$ cat src/rtl/cdc_sync_fifo_frontend_if.sv
// -----------------------------------------------------------------------------
// cdc_sync_fifo_frontend_if
// Groups the FIFO side of the receive front end into one bundle.
//   flush_i    : synchronous FIFO clear (driven by master)
//   wr_i       : write request           (driven by master)
//   wr_data_i  : write data, WIDTH bits  (driven by master)
//   rd_i       : read request            (driven by master)
//   rd_data_o  : registered read data    (driven by slave / FIFO)
//   full_o     : FIFO full               (driven by slave / FIFO)
//   empty_o    : FIFO empty              (driven by slave / FIFO)
//   filled_o   : occupancy 0..DEPTH      (driven by slave / FIFO)
// WIDTH and DEPTH must match the parameters of the attached front end.
// -----------------------------------------------------------------------------
interface cdc_sync_fifo_frontend_if #(
    parameter int unsigned WIDTH = 16,
    parameter int unsigned DEPTH = 16
);
    localparam int unsigned CW = $clog2(DEPTH) + 1;

    logic             flush_i;
    logic             wr_i;
    logic [WIDTH-1:0] wr_data_i;
    logic             rd_i;
    logic [WIDTH-1:0] rd_data_o;
    logic             full_o;
    logic             empty_o;
    logic [CW-1:0]    filled_o;

    modport master (
        output flush_i, wr_i, wr_data_i, rd_i,
        input  rd_data_o, full_o, empty_o, filled_o
    );

    modport slave (
        input  flush_i, wr_i, wr_data_i, rd_i,
        output rd_data_o, full_o, empty_o, filled_o
    );
endinterface

$ cat src/rtl/cdc_sync_fifo_frontend.sv
// -----------------------------------------------------------------------------
// cdc_sync_fifo_frontend
// Single-clock receive front end for an asynchronous serial interface.
// Three independent functions share one clock and one reset:
//   * strobe synchronizer : stb_i -> stb_q_o plus one-cycle edge pulses
//                           stb_pe_o (rising) and stb_ne_o (falling)
//   * level synchronizer  : lvl_i -> lvl_q_o, both stages reset to LVL_RESET
//   * FIFO                : DEPTH x WIDTH circular buffer with registered read
//                           data and a registered fill count (fifo bundle)
// Ports:
//   clk_i    : system clock, all state on the rising edge
//   reset_i  : synchronous active-high reset of the whole block
//   stb_i, stb_q_o, stb_pe_o, stb_ne_o : strobe synchronizer
//   lvl_i, lvl_q_o                     : level synchronizer
//   fifo     : FIFO handshake bundle (slave side)
// -----------------------------------------------------------------------------
module cdc_sync_fifo_frontend #(
    parameter int unsigned WIDTH     = 16,
    parameter int unsigned DEPTH     = 16,
    parameter logic        LVL_RESET = 1'b1
) (
    input  logic clk_i,
    input  logic reset_i,

    input  logic stb_i,
    output logic stb_q_o,
    output logic stb_pe_o,
    output logic stb_ne_o,

    input  logic lvl_i,
    output logic lvl_q_o,

    cdc_sync_fifo_frontend_if.slave fifo
);
    localparam int unsigned AW = $clog2(DEPTH);
    localparam int unsigned CW = AW + 1;
    localparam logic [CW-1:0] FULL_CNT = CW'(DEPTH);

    // -------------------------------------------------------------------------
    // Strobe synchronizer: bits [1:0] are the metastability chain, bit 2 is the
    // previous synchronized value used only for edge detection.
    // -------------------------------------------------------------------------
    logic [2:0] stb_sync_q;
    logic [2:0] stb_sync_d;

    always_comb begin
        stb_sync_d = {stb_sync_q[1:0], stb_i};
    end

    always_ff @(posedge clk_i) begin
        if (reset_i) begin
            stb_sync_q <= 3'b000;
        end else begin
            stb_sync_q <= stb_sync_d;
        end
    end

    assign stb_q_o  = stb_sync_q[1];
    assign stb_pe_o =  stb_sync_q[1] & ~stb_sync_q[2];
    assign stb_ne_o = ~stb_sync_q[1] &  stb_sync_q[2];

    // -------------------------------------------------------------------------
    // Level synchronizer
    // -------------------------------------------------------------------------
    logic [1:0] lvl_sync_q;
    logic [1:0] lvl_sync_d;

    always_comb begin
        lvl_sync_d = {lvl_sync_q[0], lvl_i};
    end

    always_ff @(posedge clk_i) begin
        if (reset_i) begin
            lvl_sync_q <= {2{LVL_RESET}};
        end else begin
            lvl_sync_q <= lvl_sync_d;
        end
    end

    assign lvl_q_o = lvl_sync_q[1];

    // -------------------------------------------------------------------------
    // FIFO
    // -------------------------------------------------------------------------
    logic [WIDTH-1:0] mem [DEPTH];

    logic [AW-1:0]    wptr_q,    wptr_d;
    logic [AW-1:0]    rptr_q,    rptr_d;
    logic [CW-1:0]    filled_q,  filled_d;
    logic [WIDTH-1:0] rd_data_q, rd_data_d;

    logic full;
    logic empty;
    logic wr_acc;
    logic rd_acc;

    assign full  = (filled_q == FULL_CNT);
    assign empty = (filled_q == '0);

    always_comb begin
        // Flags come from the registered count, so a write on a full FIFO is
        // refused even when a read frees a slot in the same cycle, and a read
        // on an empty FIFO is refused even when a write arrives alongside it.
        // Reset and flush also block the memory write so a clear never leaves
        // a stray word behind the zeroed pointers.
        wr_acc = fifo.wr_i & ~full & ~fifo.flush_i & ~reset_i;
        rd_acc = fifo.rd_i & ~empty;

        wptr_d    = wptr_q;
        rptr_d    = rptr_q;
        filled_d  = filled_q;
        rd_data_d = rd_data_q;

        if (fifo.flush_i) begin
            wptr_d    = '0;
            rptr_d    = '0;
            filled_d  = '0;
            rd_data_d = '0;
        end else begin
            if (wr_acc) begin
                wptr_d = wptr_q + AW'(1);
            end
            if (rd_acc) begin
                rptr_d    = rptr_q + AW'(1);
                rd_data_d = mem[rptr_q];
            end
            case ({wr_acc, rd_acc})
                2'b10:   filled_d = filled_q + CW'(1);
                2'b01:   filled_d = filled_q - CW'(1);
                default: filled_d = filled_q;
            endcase
        end
    end

    always_ff @(posedge clk_i) begin
        if (reset_i) begin
            wptr_q    <= '0;
            rptr_q    <= '0;
            filled_q  <= '0;
            rd_data_q <= '0;
        end else begin
            wptr_q    <= wptr_d;
            rptr_q    <= rptr_d;
            filled_q  <= filled_d;
            rd_data_q <= rd_data_d;
        end
    end

    // Storage has no reset; stale words are unreachable once pointers clear.
    always_ff @(posedge clk_i) begin
        if (wr_acc) begin
            mem[wptr_q] <= fifo.wr_data_i;
        end
    end

    assign fifo.rd_data_o = rd_data_q;
    assign fifo.full_o    = full;
    assign fifo.empty_o   = empty;
    assign fifo.filled_o  = filled_q;

endmodule

$ cat src/flat_wrapper.sv
// flat-port wrapper written by rule: the top's interface ports become plain ports
module cdc_sync_fifo_frontend_flat 
#(
    parameter int unsigned WIDTH     = 16,
    parameter int unsigned DEPTH     = 16,
    parameter logic        LVL_RESET = 1'b1
)
  (clk_i, reset_i, stb_i, stb_q_o, stb_pe_o, stb_ne_o, lvl_i, lvl_q_o, fifo_flush_i, fifo_wr_i, fifo_wr_data_i, fifo_rd_i, fifo_rd_data_o, fifo_full_o, fifo_empty_o, fifo_filled_o);
  cdc_sync_fifo_frontend_if #(.WIDTH(WIDTH), .DEPTH(DEPTH)) fifo_i ();
  input  logic clk_i;
  input  logic reset_i;
  input  logic stb_i;
  output logic stb_q_o;
  output logic stb_pe_o;
  output logic stb_ne_o;
  input  logic lvl_i;
  output logic lvl_q_o;
  input wire logic [$bits(fifo_i.flush_i)-1:0] fifo_flush_i;
  input wire logic [$bits(fifo_i.wr_i)-1:0] fifo_wr_i;
  input wire logic [$bits(fifo_i.wr_data_i)-1:0] fifo_wr_data_i;
  input wire logic [$bits(fifo_i.rd_i)-1:0] fifo_rd_i;
  output wire logic [$bits(fifo_i.rd_data_o)-1:0] fifo_rd_data_o;
  output wire logic [$bits(fifo_i.full_o)-1:0] fifo_full_o;
  output wire logic [$bits(fifo_i.empty_o)-1:0] fifo_empty_o;
  output wire logic [$bits(fifo_i.filled_o)-1:0] fifo_filled_o;
  assign fifo_i.flush_i = fifo_flush_i;
  assign fifo_i.wr_i = fifo_wr_i;
  assign fifo_i.wr_data_i = fifo_wr_data_i;
  assign fifo_i.rd_i = fifo_rd_i;
  assign fifo_rd_data_o = fifo_i.rd_data_o;
  assign fifo_full_o = fifo_i.full_o;
  assign fifo_empty_o = fifo_i.empty_o;
  assign fifo_filled_o = fifo_i.filled_o;
  cdc_sync_fifo_frontend #(.WIDTH(WIDTH), .DEPTH(DEPTH), .LVL_RESET(LVL_RESET)) u_core (.clk_i(clk_i), .reset_i(reset_i), .stb_i(stb_i), .stb_q_o(stb_q_o), .stb_pe_o(stb_pe_o), .stb_ne_o(stb_ne_o), .lvl_i(lvl_i), .lvl_q_o(lvl_q_o), .fifo(fifo_i));
endmodule
$ cat config.mk
export PLATFORM = ihp-sg13g2
export DESIGN_NAME = cdc_sync_fifo_frontend_flat
export DESIGN_NICKNAME = d
export VERILOG_FILES = /design/src/rtl/cdc_sync_fifo_frontend_if.sv /design/src/rtl/cdc_sync_fifo_frontend.sv /design/src/flat_wrapper.sv
export SDC_FILE = /design/constraint.sdc
export NUM_CORES = 1
export LEC_CHECK = 0
export BUFFER_PORTS_ARGS = -buffer_cell sg13g2_buf_1
export CAP_MARGIN = 30
export CORE_MARGIN = 20
export CORE_UTILIZATION = 65
export DETAILED_ROUTE_END_ITERATION = 16
export PLACE_DENSITY = 0.87
export REMOVE_ABC_BUFFERS = 1
export SYNTH_ARGS = -nofsm -noshare
export SYNTH_HDL_FRONTEND = slang
export SYNTH_SLANG_ARGS = --single-unit
$ cat constraint.sdc
create_clock -name clk_i -period 3.63 [get_ports clk_i]
set_input_delay 0 -clock clk_i [delete_from_list [all_inputs] [get_ports clk_i]]
set_output_delay 0 -clock clk_i [all_outputs]
set_load 0.02 [all_outputs]
==> results of run 1 <==
through the flow:
step	cells	hold WS, ps	util [%]	power (mW)	setup slack (ps)
3_5_place_dp	1234	153.6	71.51	4.697	1714
5_1_grt	1301	62.18	77.91	7.565	1542
4_1_cts	1301	36.27	77.91	7.428	1669
2_1_floorplan	1085	52.78	-	4.628	741.3
6_report	1301	63.03	77.91	7.433	1630
3_3_place_gp	1234	150.2	71.51	4.690	1770
sequential cells by signal (all words and copies together), names as in the netlist:
register,flops
u_core.mem,256
u_core.wptr_q,4
u_core.lvl_sync_q,2
u_core.rptr_q,4
u_core.fifo.filled_o,5
u_core.fifo.rd_data_o,16
u_core.stb_sync_q,3
power groups by stage:
stage / Sequential (mW) / Clock (mW) / Combinational [mW]
2_1_floorplan: 4.47 / 0 / 0.162
3_3_place_gp: 4.47 / 0 / 0.222
3_5_place_dp: 4.47 / 0 / 0.228
4_1_cts: 4.44 / 2.75 / 0.242
5_1_grt: 4.44 / 2.85 / 0.273
6_report: 4.44 / 2.75 / 0.251
area by class of cell:
class / count / area share [%]
flip-flops and latches: 290 / 49.63
repair buffers: 166 / 4.748
tie cells: 290 / 7.353
inverters: 21 / 0.4184
multi-input cells: 484 / 30.61
clock buffers: 50 / 7.239
path summary, 6_finish.rpt:
path	end	cells past startpoint
worst max-delay path	u_core.mem[0][13]	8
worst min-delay path	u_core.fifo.filled_o[4]	5
worst max register to register	u_core.mem[0][13]	8
worst min register to register	u_core.stb_sync_q[1]	1
cells in the mapped netlist:
library cell and instances:
nor2_2 4, and2_1 6, buf_2 9, mux4_1 64, xor2_1 5, nand4_1 5
nor4_2 3, nor2_1 14, a21o_1 2, tiehi 1, nand3_1 8, buf_4 6
buf_16 10, dfrbpq_1 290, nand2b_2 1, xnor2_1 2, a22oi_1 49, buf_8 23
a21oi_2 1, nand2_2 5, nor2b_1 10, inv_1 20, inv_4 1, mux2_1 261
buf_1 53, or2_1 3, nand2_1 29, or4_1 1, and4_1 1, o21ai_1 4
nor4_1 2, a21oi_1 4
routing by layer:
| layer | vias to the layer above | GRT usage, % | share of wire [%] |
|---|---|---|---|
| Metal5 | - | 0 | 0.14 |
| Metal4 | 6 | 0.2232 | 2.9 |
| Metal3 | 180 | 15.31 | 41 |
| Metal2 | 3776 | 27.38 | 56 |
| Metal1 | 4079 | - | - |
worst max-delay path: cells and delay by family (launching register included):
kind / cells / cell delay, ps
flip-flops: 1 / 230
AND/OR/NAND/NOR: 4 / 670
buffers and inverters: 3 / 730
multiplexers: 1 / 240
logic make-up (layout without fill, tap and decap cells):
kind of cell    after synthesis  count (layout)  share of synthesized area (%)
buf+inv                     122             237                          6.774
compound gates               60              60                          2.614
flops                       290             290                          57.65
other cells                   1             290                        0.02945
xor+xnor                      7               7                         0.4123
simple gates                 92              92                          3.409
mux                         325             325                          29.11
==> impl_metrics.ini, run 1 <==
[global_routing]
gr-total-overflow = 0
grt_use_total_pct = 10.39
grt_max_degree = 9
grt_pass1_wl_um = 65520
grt_pass1_vias = 8608
antenna_found_initial = 0

[cells_and_area]
area_growth_pct = 16.15
layout_common_cells = 290 x dfrbpq_1, 290 x tiehi, 261 x mux2_1
multi_input_area_um2 = 8762
fill_cells = 1296
finalInstanceArea_um2 = 28620
nNetsFinal = 1322
drive_gt1_share_pct = 4.996
diodes = 0
seq_area_um2 = 14210

[timing]
hold_viol = 0
fin_crit_sh_pct = 55.09
setup-violations-final = 0
drv_fanout = 0
fin_crit_ps = 2000
tightestPinTransition_ps = 516.7
fmax_mhz = 500.1
relSlewSlack_pct = 79.39
rsz0062_at_grt = no
fin_setup_tns_ps = 0
drv_slew = 0
skew_ps = 7.467

[synthesis]
ys_seq_area_share_pct = 57.65
netlist_instances = 897
ys_types = 32
synth_area_leaders = dfrbpq_1 58%, mux2_1 19%, mux4_1 9.9%, buf_8 2.2%, a22oi_1 2.2%
netlist_area_um2 = 24640
synth_top_area_share_pct = 57.65
ys_warn_count = 1
ys_ff_latch = 290
avgSynthCellArea_um2 = 27.47
yosysTopAreaCell = dfrbpq_1

[die]
tap_cells = 0
fp.coreArea_um2 = 36740
dieArea_um2 = 55090
start_util_pct = 67.08
rows = 50
fp.dieH_um = 234.7
fp.dieW_um = 234.7
ios = 50

[power]
power_leakage_nw = 721.0
p_clk_share_pct = 36.9
combPwrFrac_pct = 3.4
pwr-share-seq_pct = 59.7
peakVddDrop_mv = 3.510
power.internal_mw = 6.346
power_density_nw_per_um2 = 259.7
net-switching-power_mw = 1.086
p_sw_share_pct = 14.61

[place]
dpl_cell_area_um2 = 26270
portBuffers = 49
dp_hpwl_um = 30740
routabilityCongestion = 0.4898

[clock_tree]
clock_sinks = 290
cts_root_buf = buf_8
cts_setup_buffers = 0
cts_hold_buffers = 17
htree_num_levels = 3
cts_buffer_depth = 3
cts_tree = done
clock_latency_ps = 310
clk_pin_slew_ps = 30
cts_resized = 0
numCtsBuffers = 46

[routing]
antenna_left = 0
drt_iter0_drc = 471
routed-wl-metal4_um = 1245
dr.pass1.iters = 4
wl_metal3_um = 17600
routed_via_density = 6.181
wl_per_cell_um = 33.19
vias = 8041
drc = 0
wl_metal2_um = 24280
wirelength_um = 43190

[worst_setup_path]
cp_slowest_stage_delay_ps = 370
regToRegSetupSlack_ps = 1630
cp.arrival_ps = 2180
r2r_start = u_core.fifo.filled_o[1]
critPathSlowestCell = buf_1
crit_required_ps = 3810
endpoint_kind = flip-flop
crit_chain = nor4_2, nand2_2, inv_4, nor4_2, nand2_1, buf_1, buf_1, mux2_1
cp_max_fo = 8
path_class = flip-flop to flip-flop
startpoint_type = flip-flop
cp-startpoint = u_core.fifo.filled_o[1]

[min_path]
hold_path_class = input port to flip-flop
min_from = fifo_rd_i

[job]
timing.max_cap.violations = 0

[run_status]
status = completed
Note: power is estimated with default switching activity, not from simulation.
==> inputs of run 2 (changes only) <==
--- a/config.mk
+++ b/config.mk
@@ -8,9 +8,9 @@
 export BUFFER_PORTS_ARGS = -buffer_cell sg13g2_buf_1
 export CAP_MARGIN = 30
 export CORE_MARGIN = 20
-export CORE_UTILIZATION = 65
+export CORE_UTILIZATION = 55
 export DETAILED_ROUTE_END_ITERATION = 16
-export PLACE_DENSITY = 0.87
+export PLACE_DENSITY = 0.78
 export REMOVE_ABC_BUFFERS = 1
 export SYNTH_ARGS = -nofsm -noshare
 export SYNTH_HDL_FRONTEND = slang
==> constraint.sdc (replaced) <==
create_clock -name clk_i -period 1.7 [get_ports clk_i]
set_input_delay 0 -clock clk_i [delete_from_list [all_inputs] [get_ports clk_i]]
set_output_delay 0 -clock clk_i [all_outputs]
set_load 0.02 [all_outputs]
==> run 2 against run 1 <==
Net effect: largest power group unchanged; via count decreased by 4.2%; worst setup slack lost 1500 ps; clock-buffer cell count unchanged; critical path type unchanged; core utilization shrank 12 points; critical endpoint unchanged.
==> impl_metrics.ini, run 2 (synthesized netlist as in run 1, its figures left out) <==
[timing]
rsz0062_at_grt = no
drv_slew = 0
setup-violations-final = 0
fin_setup_tns_ps = 0
drv_fanout = 0
fin_crit_sh_pct = 90.79
hold_viol = 0
tightestPinTransition_ps = 325.7
fin_crit_ps = 1543
relSlewSlack_pct = 87.01
fmax_mhz = 647.9
skew_ps = 8.308

[routing]
wl_per_cell_um = 31.40
routed_via_density = 5.847
drt_iter0_drc = 387
vias = 7706
routed-wl-metal4_um = 523
dr.pass1.iters = 4
wl_metal2_um = 23300
drc = 0
wirelength_um = 41380
antenna_left = 0
wl_metal3_um = 17560

[run_status]
status = completed

[cells_and_area]
finalInstanceArea_um2 = 28870
finish.utilization_pct = 65.74
top_register = u_core.mem
fill_cells = 1900
area_growth_pct = 17.13
nNetsFinal = 1339
diodes = 0
drive_gt1_share_pct = 8.422
fin_cells = 1318
largest_reg_flops = 256
layout_common_cells = 290 x dfrbpq_1, 290 x tiehi, 261 x mux2_1

[die]
fp.dieW_um = 251.7
ios = 50
fp.coreArea_um2 = 43910
fp.dieH_um = 251.7
start_util_pct = 56.13
tap_cells = 0
dieArea_um2 = 63340
rows = 55

[place]
portBuffers = 49
dpl_cell_area_um2 = 26560
dp_hpwl_um = 30060
routabilityCongestion = 0.4685
dp_cells = 1254

[global_routing]
grt_max_degree = 9
antenna_found_initial = 0
gr-total-overflow = 0
grt_pass1_vias = 8496
grt_pass1_wl_um = 63240
grt_use_total_pct = 8.713

[power]
power_leakage_nw = 1148
power_density_nw_per_um2 = 549.6
peakVddDrop_mv = 7.756
combPwrFrac_pct = 3.4
p_clk_share_pct = 36.9
p_sw_share_pct = 14.58
power.internal_mw = 13.55
pwr-share-seq_pct = 59.7
net-switching-power_mw = 2.314

[job]
timing.max_cap.violations = 0

[clock_tree]
cts_buffer_depth = 3
clock_sinks = 290
clk_pin_slew_ps = 30
cts_setup_buffers = 0
clock_latency_ps = 310
cts_root_buf = buf_8
cts_tree = done
numCtsBuffers = 46
htree_num_levels = 3

[worst_setup_path]
cpMostUsedCell = nor4_2
cp_slowest_stage_delay_ps = 260
crit_required_ps = 1880
cp_max_fo = 8
startpoint_type = flip-flop
crit_chain = nor4_2, nand2_2, inv_4, nor4_2, buf_1, nand2_1, buf_2, mux2_1
cp.arrival_ps = 1730
endpoint_kind = flip-flop
critPathSlowestCell = nor4_2
path_class = flip-flop to flip-flop

[min_path]
hold_path_class = input port to flip-flop
-- run 2: cell types whose count changed in the layout (fill, tap and decap cells not counted), sizes merged --
cell         before  now
buf             199  219
dlygate4sd3      17   14
-- run 2: power groups by stage --
stage | Sequential, mW | Combinational, mW | Clock, mW
after global routing | 9.48 | 0.596 | 6.13
final | 9.47 | 0.542 | 5.85
after CTS | 9.47 | 0.530 | 5.90
after global placement | 9.54 | 0.501 | 0
after floorplan | 9.54 | 0.345 | 0
after detailed placement | 9.55 | 0.506 | 0
-- run 2: cell type report --
class / count / area [µm²] / area share (%)
clock buffer: 50 / 2072 / 7.178
inverter: 21 / 119.8 / 0.4148
multi-input combinational: 484 / 8765 / 30.36
sequential: 290 / 14210 / 49.21
tie: 290 / 2105 / 7.291
timing repair buffer: 183 / 1598 / 5.537
-- run 2: path summary, 6_finish.rpt --
kind,from,endpoint,slack (ps),cells after the start
worst max-delay path,u_core.fifo.filled_o[1],u_core.mem[0][13],160,8
worst min-delay path,fifo_wr_data_i[15],u_core.mem[2][15],70,3
worst max register to register,u_core.fifo.filled_o[1],u_core.mem[0][13],160,8
worst min register to register,u_core.stb_sync_q[0],u_core.stb_sync_q[1],260,1
-- run 2: stage by stage --
stage	total power, mW	hold WS [ps]	setup WS, ps
after floorplan	9.882	52.78	-1189
after global placement	10.05	150.3	166.3
after detailed placement	10.05	150.8	124.3
after CTS	15.90	48.39	103.7
after global routing	16.20	51.89	62.13
final	15.87	67.12	156.6
-- run 2: worst max-delay path, delay by kind of cell (launching register included) --
family / cells / cell delay, ps
flip-flops: 1 / 240
multiplexers: 1 / 190
AND/OR/NAND/NOR: 4 / 620
buffers and inverters: 3 / 360
-- run 2: metal layers --
layer	vias up	GRT usage (%)	share of wire (%)
Metal3	81	13.41	42
Metal5	-	0	0
Metal4	0	0.2006	1.3
Metal1	4099	-	-
Metal2	3526	22.17	56
-- run 2: timing repair --
action / in CTS / in global routing
setup endpoints to repair: 0 / 1
hold buffers: 14 / 0
resized for setup: 0 / 1
hold endpoints to repair: 26 / 0
==> inputs of run 3 (changes only) <==
--- a/config.mk
+++ b/config.mk
@@ -10,7 +10,7 @@
 export CORE_MARGIN = 20
 export CORE_UTILIZATION = 55
 export DETAILED_ROUTE_END_ITERATION = 16
-export PLACE_DENSITY = 0.78
+export PLACE_DENSITY = 0.88
 export REMOVE_ABC_BUFFERS = 1
 export SYNTH_ARGS = -nofsm -noshare
 export SYNTH_HDL_FRONTEND = slang
==> run 3 against run 2 <==
Net effect: clock skew up 1.3 ps; global-route usage about the same; non-clock buffer count up 2; via count up 2.7%; worst setup slack worse by 43 ps; critical path type is now input port to flip-flop; critical endpoint is now u_core.mem[13][8]; largest cell class unchanged; highest routed layer is now Metal5.
==> impl_metrics.ini, run 3 (synthesized netlist as in run 1, its figures left out) <==
[run_status]
status = completed

[cells_and_area]
largest_reg_flops = 256
nNetsFinal = 1341
drive_gt1_share_pct = 7.424
area_growth_pct = 17.47
top_register = u_core.mem
diodes = 0
layout_common_cells = 290 x dfrbpq_1, 290 x tiehi, 261 x mux2_1
fin_cells = 1320

[worst_setup_path]
critPathTopFamily = simple AND/OR/NAND/NOR gates
startpoint_type = input port
worst-path-buf-inv = 3
path_class = input port to flip-flop
cp-startpoint = reset_i
cp.arrival_ps = 1770
r2r_start = u_core.fifo.filled_o[1]
crit_chain = dlygate4sd3_1, buf_1, nor2_2, nand2_2, nor2_2, nand4_1, buf_2, mux2_1
critPathSlowestCell = nand4_1
endpoint_kind = flip-flop
cpMostUsedCell = nor2_2
crit_required_ps = 1880
cp_slowest_stage_delay_ps = 400
cp_max_fo = 7

[routing]
wirelength_um = 40880
drc = 0
dr.pass1.iters = 4
wl_per_cell_um = 30.97
drt_iter0_drc = 322
antenna_left = 0
vias = 7911
routed_via_density = 5.993

[timing]
holdWs_ps = 8.708
relSlewSlack_pct = 82.93
fmax_mhz = 630.3
rsz0062_at_grt = no
tightestPinTransition_ps = 427.9
setup_ws_ps = 113.5
hold_viol = 0
fin_crit_sh_pct = 93.32
setup-violations-final = 0
fin_crit_ps = 1587
drv_fanout = 0
fin_setup_tns_ps = 0
skew_ps = 9.620
drv_slew = 0

[global_routing]
gr-total-overflow = 0
globalRoutemetal2Util_pct = 21.74
grt_pass1_vias = 8755
grt_max_degree = 9
gr-max-usage-layer = Metal2
grt_use_total_pct = 8.680
grt_util_metal3_pct = 13.61
grt_pass1_wl_um = 63150
grt_use_metal4_pct = 0.2283
antenna_found_initial = 0

[place]
portBuffers = 49
dp_hpwl_um = 29810
place_ws_ps = 145.3
dp_cells = 1245
routabilityCongestion = 0.4887

[clock_tree]
clock_sinks = 290
numCtsBuffers = 46
cts_tree = done
htree_num_levels = 3
clk_pin_slew_ps = 20
cts_buffer_depth = 3
clock_latency_ps = 310
cts_resized = 0
cts_root_buf = buf_8

[power]
p_sw_share_pct = 14.53
power.internal_mw = 13.56
power_leakage_nw = 1151
p_clk_share_pct = 36.9
combPwrFrac_pct = 3.4
pwr-share-seq_pct = 59.7
peakVddDrop_mv = 8.275
net-switching-power_mw = 2.305
power_density_nw_per_um2 = 547.9

[die]
dieArea_um2 = 63340
rows = 55
ios = 50
fp.coreArea_um2 = 43910
start_util_pct = 56.13
fp.dieW_um = 251.7
fp.dieH_um = 251.7
tap_cells = 0

[job]
timing.max_cap.violations = 0

[min_path]
min_from = fifo_wr_data_i[15]
hold_path_class = input port to flip-flop
-- run 3: worst paths after layout --
path	end	slack [ps]	cells past startpoint
worst max register to register	u_core.mem[0][8]	120	7
worst min-delay path	u_core.mem[10][15]	9	2
worst min register to register	u_core.stb_sync_q[1]	260	1
worst max-delay path	u_core.mem[13][8]	110	8
-- run 3: layer usage --
layer / part of all wire [%] / wire length, µm
Metal2: 55 / 22460
Metal3: 43 / 17650
Metal4: 1.9 / 760
Metal5: 0.0049 / 2
-- run 3: power groups by stage --
| stage | logic (mW) | registers (mW) | clock network, mW |
|---|---|---|---|
| after floorplan | 0.345 | 9.54 | 0 |
| after global placement | 0.489 | 9.54 | 0 |
| after detailed placement | 0.498 | 9.54 | 0 |
| after CTS | 0.528 | 9.47 | 5.87 |
| after global routing | 0.596 | 9.48 | 6.10 |
| final | 0.542 | 9.47 | 5.85 |
-- run 3: layout make-up --
| cell class | count | area, µm² |
|---|---|---|
| clock buffers | 50 | 2072 |
| fillers | 1848 | 14960 |
| inverters | 21 | 119.8 |
| multi-input cells | 484 | 8762 |
| flip-flops and latches | 290 | 14210 |
| tie cells | 290 | 2105 |
| repair buffers | 185 | 1686 |
-- run 3: what timing repair did --
| action | CTS | global route |
|---|---|---|
| endpoints found under the hold margin | 39 | 0 |
| hold buffers | 19 | 0 |
| setup buffers | 0 | 6 |
| setup endpoints to repair | 0 | 2 |
-- run 3: through the flow --
stage	instance area, µm²	utilization [%]	power (mW)
floorplan	25190	-	9.882
global placement	26520	60.39	10.03
CTS	28900	65.82	15.86
finish	28950	65.93	15.86
global route	28950	65.93	16.17
detailed placement	26520	60.39	10.04
